## config.mk

```make
export PLATFORM = ihp-sg13g2
export DESIGN_NAME = brq_idu_stage_flat
export DESIGN_NICKNAME = d
export VERILOG_FILES = /design/src/rtl/brq_idu_pkg.sv /design/src/rtl/brq_idu_if.sv /design/src/rtl/brq_fwd_resolve.sv /design/src/rtl/brq_idu_stage.sv /design/src/flat_wrapper.sv
export SDC_FILE = /design/constraint.sdc
export NUM_CORES = 1
export LEC_CHECK = 0
export ABC_AREA = 1
export BUFFER_PORTS_ARGS = -buffer_cell sg13g2_buf_1
export CORE_MARGIN = 17
export CORE_UTILIZATION = 46
export CTS_CLUSTER_SIZE = 8
export DETAILED_ROUTE_END_ITERATION = 8
export HOLD_SLACK_MARGIN = 0.08
export PLACE_DENSITY = 0.79
export SLEW_MARGIN = 10
export SYNTH_ARGS = -nofsm -noshare
export SYNTH_HDL_FRONTEND = slang
export SYNTH_SLANG_ARGS = --single-unit
```

## constraint.sdc

```tcl
create_clock -name brq_clk -period 2.1 [get_ports brq_clk]
set_input_delay 0.42 -clock brq_clk [delete_from_list [all_inputs] [get_ports brq_clk]]
set_output_delay 0.42 -clock brq_clk [all_outputs]
set_load 0.03 [all_outputs]
```

## src/rtl/brq_idu_pkg.sv

```systemverilog
// brq_idu_pkg: shared types for the Buraq decode-to-execute stage
package brq_idu_pkg;

   localparam int BRQ_XLEN = 32;

   typedef enum logic [1:0] {
      RUN,
      HZ_STALL,
      BP_STALL
   } idu_state_t;

   typedef struct packed {
      logic                hit;
      logic                hazard;
      logic [BRQ_XLEN-1:0] data;
   } src_res_t;

endpackage

```

## src/rtl/brq_idu_if.sv

```systemverilog
// brq_idu_if: decode-side, forwarding, flush and EX-side signals of the ID/EX stage
interface brq_idu_if #(
   parameter int XLEN    = brq_idu_pkg::BRQ_XLEN,
   parameter int REG_AW  = 5,
   parameter int NUM_FWD = 3,
   parameter int CTRL_W  = 16,
   parameter int CNT_W   = 16
);
   logic                      in_valid;
   logic                      in_ready;
   logic [XLEN-1:0]           in_pc;
   logic [XLEN-1:0]           in_imm;
   logic [REG_AW-1:0]         in_rs1;
   logic [REG_AW-1:0]         in_rs2;
   logic                      in_rs1_used;
   logic                      in_rs2_used;
   logic [XLEN-1:0]           in_rs1_data;
   logic [XLEN-1:0]           in_rs2_data;
   logic [REG_AW-1:0]         in_rd;
   logic                      in_rd_we;
   logic                      in_is_load;
   logic [CTRL_W-1:0]         in_ctrl;
   logic [NUM_FWD-1:0]        fwd_valid;
   logic [NUM_FWD-1:0]        fwd_data_ok;
   logic [NUM_FWD*REG_AW-1:0] fwd_rd;
   logic [NUM_FWD*XLEN-1:0]   fwd_data;
   logic                      flush;
   logic                      out_valid;
   logic                      out_ready;
   logic [XLEN-1:0]           out_pc;
   logic [XLEN-1:0]           out_imm;
   logic [XLEN-1:0]           out_op_a;
   logic [XLEN-1:0]           out_op_b;
   logic [REG_AW-1:0]         out_rd;
   logic                      out_rd_we;
   logic                      out_is_load;
   logic [CTRL_W-1:0]         out_ctrl;
   logic [CNT_W-1:0]          hz_stall_cnt;
   logic [CNT_W-1:0]          bp_stall_cnt;

   modport master (
      output in_valid, in_pc, in_imm, in_rs1, in_rs2, in_rs1_used, in_rs2_used,
             in_rs1_data, in_rs2_data, in_rd, in_rd_we, in_is_load, in_ctrl,
             fwd_valid, fwd_data_ok, fwd_rd, fwd_data, flush, out_ready,
      input  in_ready, out_valid, out_pc, out_imm, out_op_a, out_op_b, out_rd,
             out_rd_we, out_is_load, out_ctrl, hz_stall_cnt, bp_stall_cnt
   );

   modport slave (
      input  in_valid, in_pc, in_imm, in_rs1, in_rs2, in_rs1_used, in_rs2_used,
             in_rs1_data, in_rs2_data, in_rd, in_rd_we, in_is_load, in_ctrl,
             fwd_valid, fwd_data_ok, fwd_rd, fwd_data, flush, out_ready,
      output in_ready, out_valid, out_pc, out_imm, out_op_a, out_op_b, out_rd,
             out_rd_we, out_is_load, out_ctrl, hz_stall_cnt, bp_stall_cnt
   );
endinterface

```

## src/rtl/brq_fwd_resolve.sv

```systemverilog
// brq_fwd_resolve: youngest-match forwarding lookup for one source operand
// BRQ_IDU_FWD_EN selects forwarded data; without it every live match is a hazard.
module brq_fwd_resolve
   import brq_idu_pkg::*;
#(
   parameter int XLEN    = BRQ_XLEN,
   parameter int REG_AW  = 5,
   parameter int NUM_FWD = 3
) (
   input  logic [REG_AW-1:0]         i_rs,
   input  logic                      i_used,
   input  logic [XLEN-1:0]           i_rf_data,
   input  logic [NUM_FWD-1:0]        i_fwd_valid,
   input  logic [NUM_FWD-1:0]        i_fwd_data_ok,
   input  logic [NUM_FWD*REG_AW-1:0] i_fwd_rd,
   input  logic [NUM_FWD*XLEN-1:0]   i_fwd_data,
   output src_res_t                  o_res
);
   logic            w_match;
   logic            w_ok;
   logic            w_hit;
   logic [XLEN-1:0] w_fwd;

   // walk oldest to youngest so the lowest matching index is the one left standing
   always_comb begin
      w_match = 1'b0;
      w_ok    = 1'b0;
      w_fwd   = '0;
      for (int i = NUM_FWD - 1; i >= 0; i--)
         if (i_fwd_valid[i] && i_fwd_rd[i*REG_AW +: REG_AW] == i_rs) begin
            w_match = 1'b1;
            w_ok    = i_fwd_data_ok[i];
            w_fwd   = i_fwd_data[i*XLEN +: XLEN];
         end
   end

   assign w_hit = w_match & i_used & (i_rs != '0);

`ifdef BRQ_IDU_FWD_EN
   assign o_res = '{hit: w_hit, hazard: w_hit & ~w_ok, data: BRQ_XLEN'(w_hit ? w_fwd : i_rf_data)};
`else
   logic w_unused_fwd;
   assign w_unused_fwd = ^{w_ok, w_fwd};
   assign o_res = '{hit: w_hit, hazard: w_hit, data: BRQ_XLEN'(i_rf_data)};
`endif
endmodule

```

## src/rtl/brq_idu_stage.sv

```systemverilog
// brq_idu_stage: decode-to-execute stage with N-port forwarding, RAW stall and ID/EX register
// BRQ_IDU_FWD_EN enables operand forwarding; without it a live producer match always stalls.
module brq_idu_stage
   import brq_idu_pkg::*;
#(
   parameter int XLEN    = BRQ_XLEN,
   parameter int REG_AW  = 5,
   parameter int NUM_FWD = 3,
   parameter int CTRL_W  = 16,
   parameter int CNT_W   = 16
) (
   input logic      brq_clk,
   input logic      brq_rst_n,
   brq_idu_if.slave bus
);
   src_res_t          w_rs1;
   src_res_t          w_rs2;
   idu_state_t        r_state;
   idu_state_t        w_state_nx;
   logic              w_hazard;
   logic              w_in_ready;
   logic              w_accept;
   logic              w_hz_inc;
   logic              w_bp_inc;
   logic              r_valid;
   logic              r_rd_we;
   logic              r_is_load;
   logic [XLEN-1:0]   r_pc;
   logic [XLEN-1:0]   r_imm;
   logic [XLEN-1:0]   r_op_a;
   logic [XLEN-1:0]   r_op_b;
   logic [REG_AW-1:0] r_rd;
   logic [CTRL_W-1:0] r_ctrl;
   logic [CNT_W-1:0]  r_hz_cnt;
   logic [CNT_W-1:0]  r_bp_cnt;

   brq_fwd_resolve #(.XLEN(XLEN), .REG_AW(REG_AW), .NUM_FWD(NUM_FWD)) u_rs1 (
      .i_rs          (bus.in_rs1),
      .i_used        (bus.in_rs1_used),
      .i_rf_data     (bus.in_rs1_data),
      .i_fwd_valid   (bus.fwd_valid),
      .i_fwd_data_ok (bus.fwd_data_ok),
      .i_fwd_rd      (bus.fwd_rd),
      .i_fwd_data    (bus.fwd_data),
      .o_res         (w_rs1)
   );

   brq_fwd_resolve #(.XLEN(XLEN), .REG_AW(REG_AW), .NUM_FWD(NUM_FWD)) u_rs2 (
      .i_rs          (bus.in_rs2),
      .i_used        (bus.in_rs2_used),
      .i_rf_data     (bus.in_rs2_data),
      .i_fwd_valid   (bus.fwd_valid),
      .i_fwd_data_ok (bus.fwd_data_ok),
      .i_fwd_rd      (bus.fwd_rd),
      .i_fwd_data    (bus.fwd_data),
      .o_res         (w_rs2)
   );

   assign w_hazard   = bus.in_valid & ((w_rs1.hit & w_rs1.hazard) | (w_rs2.hit & w_rs2.hazard));
   assign w_in_ready = ~bus.flush & ~w_hazard & (~r_valid | bus.out_ready);
   assign w_accept   = bus.in_valid & w_in_ready;

   always_ff @(posedge brq_clk or negedge brq_rst_n)
      if (!brq_rst_n) r_state <= RUN;
      else r_state <= w_state_nx;

   always_comb begin
      w_state_nx = r_state;
      if (bus.flush) w_state_nx = RUN;
      else if (r_valid && !bus.out_ready && bus.in_valid && !w_hazard) w_state_nx = BP_STALL;
      else if (r_state == BP_STALL) w_state_nx = bus.out_ready ? RUN : BP_STALL;
      else w_state_nx = w_hazard ? HZ_STALL : RUN;
   end

   // a hazard cycle counts while stalled or on the cycle that enters the stall
   always_comb begin
      w_hz_inc = w_hazard & ((r_state == HZ_STALL) | (w_state_nx == HZ_STALL));
      w_bp_inc = r_valid & ~bus.out_ready;
   end

   always_ff @(posedge brq_clk or negedge brq_rst_n)
      if (!brq_rst_n) begin
         r_hz_cnt <= '0;
         r_bp_cnt <= '0;
      end else begin
         r_hz_cnt <= r_hz_cnt + CNT_W'(w_hz_inc & ~&r_hz_cnt);
         r_bp_cnt <= r_bp_cnt + CNT_W'(w_bp_inc & ~&r_bp_cnt);
      end

   always_ff @(posedge brq_clk or negedge brq_rst_n)
      if (!brq_rst_n) begin
         r_valid   <= 1'b0;
         r_rd_we   <= 1'b0;
         r_is_load <= 1'b0;
         r_pc      <= '0;
         r_imm     <= '0;
         r_op_a    <= '0;
         r_op_b    <= '0;
         r_rd      <= '0;
         r_ctrl    <= '0;
      end else if (bus.flush) begin
         r_valid   <= 1'b0;
         r_rd_we   <= 1'b0;
         r_is_load <= 1'b0;
      end else if (w_accept) begin
         r_valid   <= 1'b1;
         r_rd_we   <= bus.in_rd_we;
         r_is_load <= bus.in_is_load;
         r_pc      <= bus.in_pc;
         r_imm     <= bus.in_imm;
         r_op_a    <= XLEN'(w_rs1.data);
         r_op_b    <= XLEN'(w_rs2.data);
         r_rd      <= bus.in_rd;
         r_ctrl    <= bus.in_ctrl;
      end else if (bus.out_ready) begin
         r_valid   <= 1'b0;
         r_rd_we   <= 1'b0;
         r_is_load <= 1'b0;
      end

   assign bus.in_ready     = w_in_ready;
   assign bus.out_valid    = r_valid;
   assign bus.out_pc       = r_pc;
   assign bus.out_imm      = r_imm;
   assign bus.out_op_a     = r_op_a;
   assign bus.out_op_b     = r_op_b;
   assign bus.out_rd       = r_rd;
   assign bus.out_rd_we    = r_rd_we;
   assign bus.out_is_load  = r_is_load;
   assign bus.out_ctrl     = r_ctrl;
   assign bus.hz_stall_cnt = r_hz_cnt;
   assign bus.bp_stall_cnt = r_bp_cnt;
endmodule

```

## src/flat_wrapper.sv

```systemverilog
// flat-port wrapper written by rule: the top's interface ports become plain ports
module brq_idu_stage_flat import brq_idu_pkg::*;
#(
   parameter int XLEN    = BRQ_XLEN,
   parameter int REG_AW  = 5,
   parameter int NUM_FWD = 3,
   parameter int CTRL_W  = 16,
   parameter int CNT_W   = 16
)
  (brq_clk, brq_rst_n, bus_in_valid, bus_in_pc, bus_in_imm, bus_in_rs1, bus_in_rs2, bus_in_rs1_used, bus_in_rs2_used, bus_in_rs1_data, bus_in_rs2_data, bus_in_rd, bus_in_rd_we, bus_in_is_load, bus_in_ctrl, bus_fwd_valid, bus_fwd_data_ok, bus_fwd_rd, bus_fwd_data, bus_flush, bus_out_ready, bus_in_ready, bus_out_valid, bus_out_pc, bus_out_imm, bus_out_op_a, bus_out_op_b, bus_out_rd, bus_out_rd_we, bus_out_is_load, bus_out_ctrl, bus_hz_stall_cnt, bus_bp_stall_cnt);
  brq_idu_if #(.XLEN(XLEN), .REG_AW(REG_AW), .NUM_FWD(NUM_FWD), .CTRL_W(CTRL_W), .CNT_W(CNT_W)) bus_i ();
  input logic brq_clk;
  input logic brq_rst_n;
  input wire logic [$bits(bus_i.in_valid)-1:0] bus_in_valid;
  input wire logic [$bits(bus_i.in_pc)-1:0] bus_in_pc;
  input wire logic [$bits(bus_i.in_imm)-1:0] bus_in_imm;
  input wire logic [$bits(bus_i.in_rs1)-1:0] bus_in_rs1;
  input wire logic [$bits(bus_i.in_rs2)-1:0] bus_in_rs2;
  input wire logic [$bits(bus_i.in_rs1_used)-1:0] bus_in_rs1_used;
  input wire logic [$bits(bus_i.in_rs2_used)-1:0] bus_in_rs2_used;
  input wire logic [$bits(bus_i.in_rs1_data)-1:0] bus_in_rs1_data;
  input wire logic [$bits(bus_i.in_rs2_data)-1:0] bus_in_rs2_data;
  input wire logic [$bits(bus_i.in_rd)-1:0] bus_in_rd;
  input wire logic [$bits(bus_i.in_rd_we)-1:0] bus_in_rd_we;
  input wire logic [$bits(bus_i.in_is_load)-1:0] bus_in_is_load;
  input wire logic [$bits(bus_i.in_ctrl)-1:0] bus_in_ctrl;
  input wire logic [$bits(bus_i.fwd_valid)-1:0] bus_fwd_valid;
  input wire logic [$bits(bus_i.fwd_data_ok)-1:0] bus_fwd_data_ok;
  input wire logic [$bits(bus_i.fwd_rd)-1:0] bus_fwd_rd;
  input wire logic [$bits(bus_i.fwd_data)-1:0] bus_fwd_data;
  input wire logic [$bits(bus_i.flush)-1:0] bus_flush;
  input wire logic [$bits(bus_i.out_ready)-1:0] bus_out_ready;
  output wire logic [$bits(bus_i.in_ready)-1:0] bus_in_ready;
  output wire logic [$bits(bus_i.out_valid)-1:0] bus_out_valid;
  output wire logic [$bits(bus_i.out_pc)-1:0] bus_out_pc;
  output wire logic [$bits(bus_i.out_imm)-1:0] bus_out_imm;
  output wire logic [$bits(bus_i.out_op_a)-1:0] bus_out_op_a;
  output wire logic [$bits(bus_i.out_op_b)-1:0] bus_out_op_b;
  output wire logic [$bits(bus_i.out_rd)-1:0] bus_out_rd;
  output wire logic [$bits(bus_i.out_rd_we)-1:0] bus_out_rd_we;
  output wire logic [$bits(bus_i.out_is_load)-1:0] bus_out_is_load;
  output wire logic [$bits(bus_i.out_ctrl)-1:0] bus_out_ctrl;
  output wire logic [$bits(bus_i.hz_stall_cnt)-1:0] bus_hz_stall_cnt;
  output wire logic [$bits(bus_i.bp_stall_cnt)-1:0] bus_bp_stall_cnt;
  assign bus_i.in_valid = bus_in_valid;
  assign bus_i.in_pc = bus_in_pc;
  assign bus_i.in_imm = bus_in_imm;
  assign bus_i.in_rs1 = bus_in_rs1;
  assign bus_i.in_rs2 = bus_in_rs2;
  assign bus_i.in_rs1_used = bus_in_rs1_used;
  assign bus_i.in_rs2_used = bus_in_rs2_used;
  assign bus_i.in_rs1_data = bus_in_rs1_data;
  assign bus_i.in_rs2_data = bus_in_rs2_data;
  assign bus_i.in_rd = bus_in_rd;
  assign bus_i.in_rd_we = bus_in_rd_we;
  assign bus_i.in_is_load = bus_in_is_load;
  assign bus_i.in_ctrl = bus_in_ctrl;
  assign bus_i.fwd_valid = bus_fwd_valid;
  assign bus_i.fwd_data_ok = bus_fwd_data_ok;
  assign bus_i.fwd_rd = bus_fwd_rd;
  assign bus_i.fwd_data = bus_fwd_data;
  assign bus_i.flush = bus_flush;
  assign bus_i.out_ready = bus_out_ready;
  assign bus_in_ready = bus_i.in_ready;
  assign bus_out_valid = bus_i.out_valid;
  assign bus_out_pc = bus_i.out_pc;
  assign bus_out_imm = bus_i.out_imm;
  assign bus_out_op_a = bus_i.out_op_a;
  assign bus_out_op_b = bus_i.out_op_b;
  assign bus_out_rd = bus_i.out_rd;
  assign bus_out_rd_we = bus_i.out_rd_we;
  assign bus_out_is_load = bus_i.out_is_load;
  assign bus_out_ctrl = bus_i.out_ctrl;
  assign bus_hz_stall_cnt = bus_i.hz_stall_cnt;
  assign bus_bp_stall_cnt = bus_i.bp_stall_cnt;
  brq_idu_stage #(.XLEN(XLEN), .REG_AW(REG_AW), .NUM_FWD(NUM_FWD), .CTRL_W(CTRL_W), .CNT_W(CNT_W)) u_core (.brq_clk(brq_clk), .brq_rst_n(brq_rst_n), .bus(bus_i));
endmodule
```

==> results of run 1 <==
[cell families after synthesis]
group           synth area share (%)
xor+xnor                        4.00
buf+inv                         2.95
compound gates                  1.09
simple gates                    8.37
mux                             19.1
flops                           64.5
[worst max-delay path, cell delays in order]
cell and delay [ns]:
buf_1 0.13, xor2_1 0.16, nor2_2 0.05, nand2_1 0.05, nand3_1 0.10, nand2_2 0.05, a21oi_1 0.12, nor3_2 0.10
buf_1 0.20
[cell usage in the layout, fill, tap and decap left out, drive strengths merged]
cell type	netlist	layout
buf	18	498
dfrbpq	186	186
mux2	149	149
nand2	56	56
inv	33	39
nor2	24	24
xnor2	21	21
xor2	18	18
nor2b	12	12
nand4	11	11
nand3	11	11
a21oi	10	10
nor3	10	10
o21ai	7	7
nand2b	5	5
nor4	4	4
[cells in the mapped netlist, drive strengths merged]
master  instances
mux2          149
nand4          11
nor3           10
dfrbpq        186
nor4            4
o21ai           7
nand2          56
xor2           18
buf            18
a21oi          10
nor2b          12
inv            33
xnor2          21
nand3          11
nand2b          5
nor2           24
[registers in the layout, indices dropped and copies added, names as in the netlist]
| signal | count |
|---|---|
| u_core.bus.out_rd | 5 |
| u_core.bus.out_rd_we | 1 |
| u_core.bus.hz_stall_cnt | 16 |
| u_core.bus.out_imm | 32 |
| u_core.bus.bp_stall_cnt | 16 |
| u_core.bus.out_is_load | 1 |
| u_core.bus.out_valid | 1 |
| u_core.bus.out_op_b | 32 |
| u_core.r_state | 2 |
| u_core.bus.out_pc | 32 |
| u_core.bus.out_op_a | 32 |
| u_core.bus.out_ctrl | 16 |
[path summary, 6_finish.rpt]
check / start / endpoint / slack (ns) / cells past startpoint
hold reg to reg: u_core.bus.bp_stall_cnt[3] / u_core.bus.bp_stall_cnt[3] / 0.29 / 2
hold / removal: bus_in_rd_we / u_core.bus.out_rd_we / 0.24 / 3
setup / recovery: bus_in_rs2[1] / bus_in_ready / 0.29 / 9
setup reg to reg: u_core.bus.hz_stall_cnt[8] / u_core.bus.hz_stall_cnt[10] / 0.59 / 11
max in group asynchronous: brq_rst_n / u_core.bus.out_op_b[25] / 1.06 / 5
min in group asynchronous: brq_rst_n / u_core.bus.out_op_b[11] / 0.51 / 2
[routing by layer]
metal   vias up  wire (um)
Metal5        -          0
Metal3       47      15100
Metal1     3082          -
Metal4        0        353
Metal2     2535      15900
[power groups by stage]
stage / clock, mW / combinational [mW] / sequential, mW
global route: 3.50 / 1.77 / 5.80
global placement: 0 / 1.66 / 5.77
detailed placement: 0 / 1.68 / 5.78
finish: 3.32 / 1.67 / 5.75
CTS: 3.37 / 1.69 / 5.75
floorplan: 0 / 0.462 / 6.31
[final cells by class]
class,instances,area (um2)
fill,1375,10700
clock buffer,49,1500
clock inverter,6,32.7
sequential,186,9110
inverter,33,201
multi-input combinational,338,4610
timing repair buffer,449,3580
[metrics by stage]
stage               setup slack, ns  area (um2)  total power [mW]
finish                        0.289       19000              10.7
global route                  0.188       19000              11.1
CTS                           0.288       19000              10.8
detailed placement           0.0763       17500              7.47
global placement             0.0888       17500              7.43
floorplan                     0.394       14100              6.77
==> impl_metrics.csv, run 1 <==
group,metric,value,unit
status,status,"finished, violations left",
status,violations,"max-fanout violations",
pwr,pwr_density_cell,564,mW/mm2
pwr,pwr-share-comb,15.6,%
route,vias,5664,
route,first_iter_violations,180,
pwr,switching_power,2.31,mW
synthesis,synth_cells,575,
critical_path,cp.arrival,1.39,ns
synthesis,ys_types,25,
timing,hold_viol_final,0,
timing,finalCriticalPeriod,1.81,ns
route,routed_wl,31.3,mm
synthesis,ys_ff_latch,186,
clocking,root_buffer,"buf_8",
route,drt-pass1-iter-count,4,
synthesis,synth_nets,860,
timing,fmax,552,MHz
clocking,htree_levels,5,
global_route,grt_use_metal4,0.140,%
global_route,grt_pass1_vias,6435,
clocking,cts.sinks,186,
clocking,cts_max_path_buffers,3,
critical_path,worstPathRequired,1.68,ns
timing,hold-worst-slack,0.236,ns
synthesis,yosysWarnings,1,
pwr,clkPwrFrac,30.9,%
timing,post-route-period-util,86.2,%
clocking,postCtsSetupBuffers,0,
floorplan,initial_core_util,47.6,%
synthesis,yosysTopAreaCell,"dfrbpq_1",
critical_path,critPathKind,"input pin to output pin",
timing,slew_violations,0,
route,route.detailed.drc,0,
clocking,ctsHoldBuffers,0,
timing,setup-tns-final,0,ns
pwr,p_leak,820,nW
place,post-dp-hpwl,26.1,mm
place,io_buffers,370,
global_route,grt-busiest-layer,"Metal2",
synthesis,ys_seq_area_share,64.5,%
finish,antennaDiodeCount,0,
pwr,p_int,8.43,mW
global_route,grt_usage,9.40,%
clocking,cts_made_buffers,49,
finish,finalNetCount,1342,
floorplan,core,0.0297,mm2
global_route,grt_pass1_wl,47.1,mm
global_route,use_metal2,21.5,%
critical_path,path_max_fanout,4,
place,placed_cells,1006,
floorplan,well_tap_count,0,
synthesis,synth_top_area_share,64.5,%
global_route,grt_start_max_net_pins,17,
clocking,post_cts_resized,0,
place,gp_congestion,0.632,
synthesis,synth_area_leaders,"dfrbpq_1, mux2_1, nand2_1",
floorplan,dieArea,0.0438,mm2
route,drt.antenna.violating_nets,0,
global_route,overflow,0,
worst_hold_path,hold_class,"input pin to flip-flop",
timing,drv_fanout,1,
route,wl_per_cell,29.5,um
global_route,use_metal3,16.5,%
run,maxCapViolations,0,
floorplan,die-width,209,um
critical_path,cp-start-kind,"input pin",
synthesis,netlist_area,0.0141,mm2
floorplan,rows,45,
timing,setup_violations,0,
finish,syn_to_final_growth,34.7,%
global_route,antenna_found_initial,0,
timing,slew_headroom,91.0,%
critical_path,cp-end-kind,"output pin",
synthesis,postSynthAreaPerCell,24.6,um2
clocking,clk_pin_slew_worst_paths,0.03,ns
floorplan,io_pins,470,
finish,drive_gt1_share,9.90,%
timing,fin_skew,0.00415,ns
floorplan,die_h,209,um
finish,fin_cells,1061,
clocking,cts_tree,"built",
finish,final_util,64.1,%
route,viasPerCell,5.34,
pwr,switching_share,21.5,%
pwr,ir_worst_vdd,9.11,mV
timing,rsz0062_at_grt,"no",
clocking,insertion_delay,0.36,ns
timing,worst_slew_pin_slew,0.225,ns
pwr,seq_power_share,53.5,%
(Power assumes the default switching activity.)
==> inputs of run 2 (changes only) <==
- ABC_AREA: 1 -> not set
- SLEW_MARGIN: 10 -> 20
==> run 2 against run 1 <==
- the run still ends with max-fanout violations unresolved
- worst hold slack got worse by 0.022 ns
- register-to-register slack got worse by 0.03 ns
- cell count decreased by 6.1%
- maximum frequency decreased by 6.8%
- sequential cell count unchanged
- clock power increased by 1%
- first-iteration DRC count increased by 34%
- synthesized cell count decreased by 9.0%
- total power about the same
- via count decreased by 2.9%
- critical path depth decreased by 1
==> impl_metrics.csv, run 2 <==
group,metric,value,unit
pwr,p_leak,896,nW
finish,fin_cells,996,
route,viasPerCell,5.52,
route,metal3_length,14.8,mm
pwr,power.total,10.7,mW
synthesis,synth-main-ff-cell,"dfrbpq_1",
synthesis,ys_types,32,
floorplan,rows,46,
status,status,"finished, violations left",
critical_path,critPathSlowestCell,"buf_1",
clocking,insertion_delay,0.36,ns
clocking,postCtsSetupBuffers,0,
finish,finalNetCount,1277,
place,post-dp-hpwl,25.7,mm
critical_path,cp-end-kind,"output pin",
worst_hold_path,hold_class,"input pin to flip-flop",
floorplan,core,0.0306,mm2
place,io_buffers,370,
timing,slew_headroom,90.5,%
clocking,htree_levels,5,
timing,drv_fanout,1,
critical_path,cp-endpoint,"bus_in_ready",
critical_path,crit_family,"simple AND/OR/NAND/NOR gates",
synthesis,synth_area_leaders,"dfrbpq_1, mux2_1, xor2_1",
timing,hold_viol_final,0,
critical_path,cp-start-kind,"input pin",
timing,fin_skew,0.00316,ns
critical_path,r2r_cells,8,
synthesis,postSynthAreaPerCell,27.4,um2
finish,layout_common_cells,"buf_1, dfrbpq_1, mux2_1",
route,drt.antenna.violating_nets,0,
timing,setup_violations,0,
critical_path,worst-path-buf-inv,2,
critical_path,critPathLaunch,"bus_in_rs1[1]",
timing,worst_slew_pin_slew,0.239,ns
synthesis,netlist_area,0.0143,mm2
route,wl_per_cell,31.7,um
clocking,clk_pin_slew_worst_paths,0.03,ns
critical_path,cp.arrival,1.52,ns
route,routed_wl,31.6,mm
critical_path,r2r-end,"u_core.bus.hz_stall_cnt[6]",
route,vias,5501,
synthesis,synth_cells,523,
synthesis,yosysWarnings,1,
global_route,antenna_found_initial,0,
synthesis,synth_nets,808,
floorplan,well_tap_count,0,
place,gp_congestion,0.591,
clocking,ctsHoldBuffers,0,
critical_path,path_common_cell,"buf_1",
floorplan,initial_core_util,46.8,%
global_route,overflow,0,
run,maxCapViolations,0,
critical_path,reg2reg_slack,0.56,ns
critical_path,worstPathRequired,1.68,ns
finish,antennaDiodeCount,0,
finish,nFillCells,1470,
finish,syn_to_final_growth,29.6,%
synthesis,synth_most_common_cell,"dfrbpq_1",
timing,rsz0062_at_grt,"no",
clocking,root_buffer,"buf_8",
synthesis,ys_ff_latch,186,
critical_path,path_depth,8,
critical_path,max_stage_delay,0.18,ns
global_route,grt_pass1_vias,6130,
critical_path,path_max_fanout,5,
clocking,cts_tree,"built",
finish,layout_commonest_cell,"buf_1",
critical_path,r2r-start,"u_core.bus.hz_stall_cnt[5]",
global_route,grt_usage,9.40,%
synthesis,ys_seq_area_share,63.5,%
clocking,cts_made_buffers,49,
critical_path,worstPathCellList,"buf_1, xor2_1, nor4_2, a22oi_1, a21o_2, nand2_1, nor2b_1, buf_1",
route,maxUsedRoutingLayer,"Metal5",
global_route,grt_pass1_wl,46.8,mm
global_route,grt_start_max_net_pins,17,
timing,post-route-period-util,92.5,%
route,route.detailed.drc,0,
floorplan,die_h,211,um
synthesis,yosysTopAreaCell,"dfrbpq_1",
clocking,post_cts_resized,0,
finish,drive_gt1_share,7.73,%
route,drt-pass1-iter-count,4,
floorplan,dieArea,0.0444,mm2
place,placed_cells,941,
critical_path,critPathKind,"input pin to output pin",
floorplan,die-width,211,um
timing,slew_violations,0,
timing,finalCriticalPeriod,1.94,ns
timing,setup-tns-final,0,ns
route,wl_metal2,16.1,mm
clocking,cts_max_path_buffers,3,
synthesis,synth_top_area_share,63.5,%
timing,fmax,515,MHz
route,dr_wl_metal4,608,um
pwr,ir_worst_vdd,4.69,mV
status,violations,"max-fanout violations",
pwr,pwr_density_cell,577,mW/mm2
clocking,cts.sinks,186,
floorplan,io_pins,470,
synthesis,netlist_top_cells_count,"dfrbpq_1, mux2_1, xor2_1",
route,first_iter_violations,241,
run 2: changes by cell type after synthesis, moves of 8 or more:
| cell | before | now |
|---|---|---|
| xor2_1 | 18 | 34 |
| buf_2 | 10 | 1 |
| nand2_1 | 46 | 17 |
| nand2_2 | 10 | 0 |
| and2_1 | 0 | 10 |
| inv_1 | 25 | 9 |
| nor2_1 | 21 | 8 |
| buf_8 | 1 | 9 |
| buf_16 | 0 | 8 |
run 2: worst min path at each step:
stage | from | to | slack, ns | cells after the start
floorplan | u_core.r_state[1] | u_core.r_state[0] | 0.27 | 1
global placement | u_core.bus.hz_stall_cnt[7] | u_core.bus.hz_stall_cnt[7] | 0.28 | 1
detailed placement | u_core.bus.bp_stall_cnt[7] | u_core.bus.bp_stall_cnt[7] | 0.28 | 1
CTS | bus_in_pc[2] | u_core.bus.out_pc[2] | 0.19 | 2
global route | bus_in_pc[2] | u_core.bus.out_pc[2] | 0.20 | 2
finish | bus_in_is_load | u_core.bus.out_is_load | 0.21 | 3
run 2: report_power, final:
part	switching, mW	internal (mW)
Clock	1.09	2.27
Sequential	0.222	5.51
Combinational	1.02	0.618
run 2: final cells by class:
cell class | count | area (um2) | area share (%)
inverter | 9 | 49.0 | 0.263
clock inverter | 6 | 32.7 | 0.176
clock buffer | 49 | 1500 | 8.09
multi-input combinational | 308 | 4580 | 24.6
timing repair buffer | 438 | 3320 | 17.9
sequential | 186 | 9110 | 49.0
run 2: per-layer routing:
| metal | vias to the layer above | track usage (%) |
|---|---|---|
| Metal1 | 2935 | - |
| Metal2 | 2493 | 22.5 |
| Metal3 | 69 | 15.6 |
| Metal4 | 4 | 0.289 |
| Metal5 | - | 0 |
run 2: logic make-up (layout without fill, tap and decap cells):
kind of cell / Yosys count / in the layout / share of synthesized area (%)
and+or+nand+nor: 81 / 81 / 5.64
muxes: 149 / 149 / 18.8
DFF: 186 / 186 / 63.5
AOI/OAI and AO/OA: 19 / 19 / 1.47
xor gates and xnor gates: 59 / 59 / 5.97
buffers and inverters: 29 / 502 / 4.57
run 2: metrics by stage:
stage	hold WS, ns	util, %	instance area [um2]	setup slack, ns
floorplan	0.271	-	14300	0.540
detailed placement	0.281	55.7	17100	0.119
global route	0.204	60.7	18600	0.0899
CTS	0.195	60.7	18600	0.185
finish	0.214	60.7	18600	0.158
global placement	0.278	55.7	17100	0.146
run 2: worst reg2reg max path: cells and delay by family (launching register included):
family / cells / stage delay, ns
buf+inv: 1 / 0.16
simple gates: 5 / 0.81
xor+xnor: 1 / 0.09
flops: 1 / 0.22
compound gates: 1 / 0.14
==> inputs of run 3 (changes only) <==
- ABC_CLOCK_PERIOD_IN_PS: not set -> 2100
- PLACE_DENSITY: 0.79 -> 0.86
==> run 3 against run 2 <==
- the flow still finishes with violations (max-fanout violations)
- cell count increased by 0.20%
- combinational power hardly changed
- sequential power about the same
- total power is 0.12% higher
- critical path type unchanged
- largest cell class unchanged
- largest power group unchanged
- highest routed layer is now Metal4
==> impl_metrics.csv, run 3 (same netlist as run 2, synthesis figures left out) <==
group,metric,value,unit
critical_path,path_max_fanout,5,
timing,drv_fanout,1,
timing,rsz0062_at_grt,"no",
route,route.detailed.drc,0,
route,routed_wl,32.6,mm
timing,slew_violations,0,
timing,setup-tns-final,0,ns
floorplan,well_tap_count,0,
critical_path,critPathKind,"input pin to output pin",
finish,layout_commonest_cell,"buf_1",
timing,hold-worst-slack,0.219,ns
clocking,post_cts_resized,0,
clocking,htree_levels,5,
timing,finalCriticalPeriod,1.89,ns
place,gp_congestion,0.603,
route,first_iter_violations,285,
finish,nFillCells,1432,
floorplan,io_pins,470,
place,post-dp-hpwl,26.2,mm
timing,setup_violations,0,
clocking,cts_made_buffers,49,
finish,finalNetCount,1279,
critical_path,cp-end-kind,"output pin",
place,io_buffers,370,
run,maxCapViolations,0,
clocking,clk_pin_slew_worst_paths,0.03,ns
timing,fmax,530,MHz
floorplan,die-width,211,um
finish,drive_gt1_share,7.82,%
route,wl_per_cell,32.7,um
floorplan,core,0.0306,mm2
critical_path,cp-start-kind,"input pin",
clocking,cts_max_path_buffers,3,
floorplan,rows,46,
status,status,"finished, violations left",
timing,hold_viol_final,0,
clocking,insertion_delay,0.37,ns
clocking,root_buffer,"buf_8",
worst_hold_path,hold_class,"input pin to flip-flop",
route,drt.antenna.violating_nets,0,
route,drt-pass1-iter-count,6,
finish,final_util,60.8,%
route,vias,5628,
finish,antennaDiodeCount,0,
global_route,grt_start_max_net_pins,17,
timing,slew_headroom,88.9,%
floorplan,initial_core_util,46.8,%
clocking,cts_tree,"built",
clocking,postCtsSetupBuffers,0,
finish,layout_common_cells,"buf_1, dfrbpq_1, mux2_1",
global_route,grt_pass1_wl,48.4,mm
pwr,pwr_density_cell,577,mW/mm2
critical_path,cp.arrival,1.47,ns
critical_path,worstPathRequired,1.68,ns
clocking,ctsHoldBuffers,0,
timing,worst_slew_pin_slew,0.278,ns
timing,fin_skew,0.00935,ns
global_route,grt_usage,9.68,%
finish,syn_to_final_growth,29.8,%
floorplan,dieArea,0.0444,mm2
global_route,grt_pass1_vias,6148,
clocking,cts.sinks,186,
pwr,ir_worst_vdd,6.79,mV
pwr,p_leak,899,nW
timing,post-route-period-util,89.8,%
global_route,overflow,0,
route,viasPerCell,5.64,
global_route,antenna_found_initial,0,
status,violations,"max-fanout violations",
floorplan,die_h,211,um
==> run 3: cell types whose count changed in the layout (fill, tap and decap cells not counted) <==
cell / change
buf_1: +1
buf_4: +1
==> run 3: stage by stage <==
| step | std cells | setup WS [ns] | area, um2 | power, mW |
|---|---|---|---|---|
| global route | 998 | 0.122 | 18600 | 11.1 |
| global placement | 943 | 0.137 | 17100 | 7.36 |
| floorplan | 523 | 0.540 | 14300 | 6.79 |
| CTS | 998 | 0.224 | 18600 | 10.8 |
| finish | 998 | 0.215 | 18600 | 10.7 |
| detailed placement | 943 | 0.124 | 17100 | 7.41 |
==> run 3: report_power, final <==
part           total, mW  switching (mW)  internal [mW]
combinational       1.64            1.02          0.619
clock               3.37            1.10           2.27
sequential          5.73           0.222           5.51
total               10.7            2.34           8.40
==> run 3: final timing paths <==
| kind | end | slack [ns] | startpoint | cells after the start |
|---|---|---|---|---|
| worst min-delay path | u_core.bus.out_rd_we | 0.22 | bus_in_rd_we | 3 |
| min in group asynchronous | u_core.bus.out_op_a[30] | 0.47 | brq_rst_n | 1 |
| worst max-delay path | bus_in_ready | 0.21 | bus_in_rs2[4] | 8 |
| worst max register to register | u_core.bus.hz_stall_cnt[6] | 0.55 | u_core.bus.hz_stall_cnt[5] | 8 |
| worst min register to register | u_core.bus.hz_stall_cnt[7] | 0.29 | u_core.bus.hz_stall_cnt[7] | 1 |
| max in group asynchronous | u_core.bus.out_op_b[23] | 1.10 | brq_rst_n | 4 |
==> run 3: area by class of cell <==
type | instances | area [um2] | share of cell area (%)
Clock buffer | 49 | 1500 | 8.08
Clock inverter | 6 | 32.7 | 0.175
Inverter | 9 | 49.0 | 0.263
Timing Repair Buffer | 440 | 3340 | 18.0
Sequential cell | 186 | 9110 | 48.9
Multi-Input combinational cell | 308 | 4580 | 24.6
==> run 3: per-layer routing <==
layer / wire length [um] / global-route usage [%] / vias up
Metal5: 0 / 0 / -
Metal4: 551 / 0.0598 / 0
Metal3: 14700 / 15.4 / 73
Metal2: 17300 / 24.3 / 2630
Metal1: - / - / 2925
==> run 3: critical path, cell delays in order <==
cell and delay, ns:
buf_1 0.13, xor2_1 0.17, nor4_2 0.07, a22oi_1 0.12, a21o_2 0.16, nand2_1 0.12
nor2b_1 0.10, buf_1 0.17
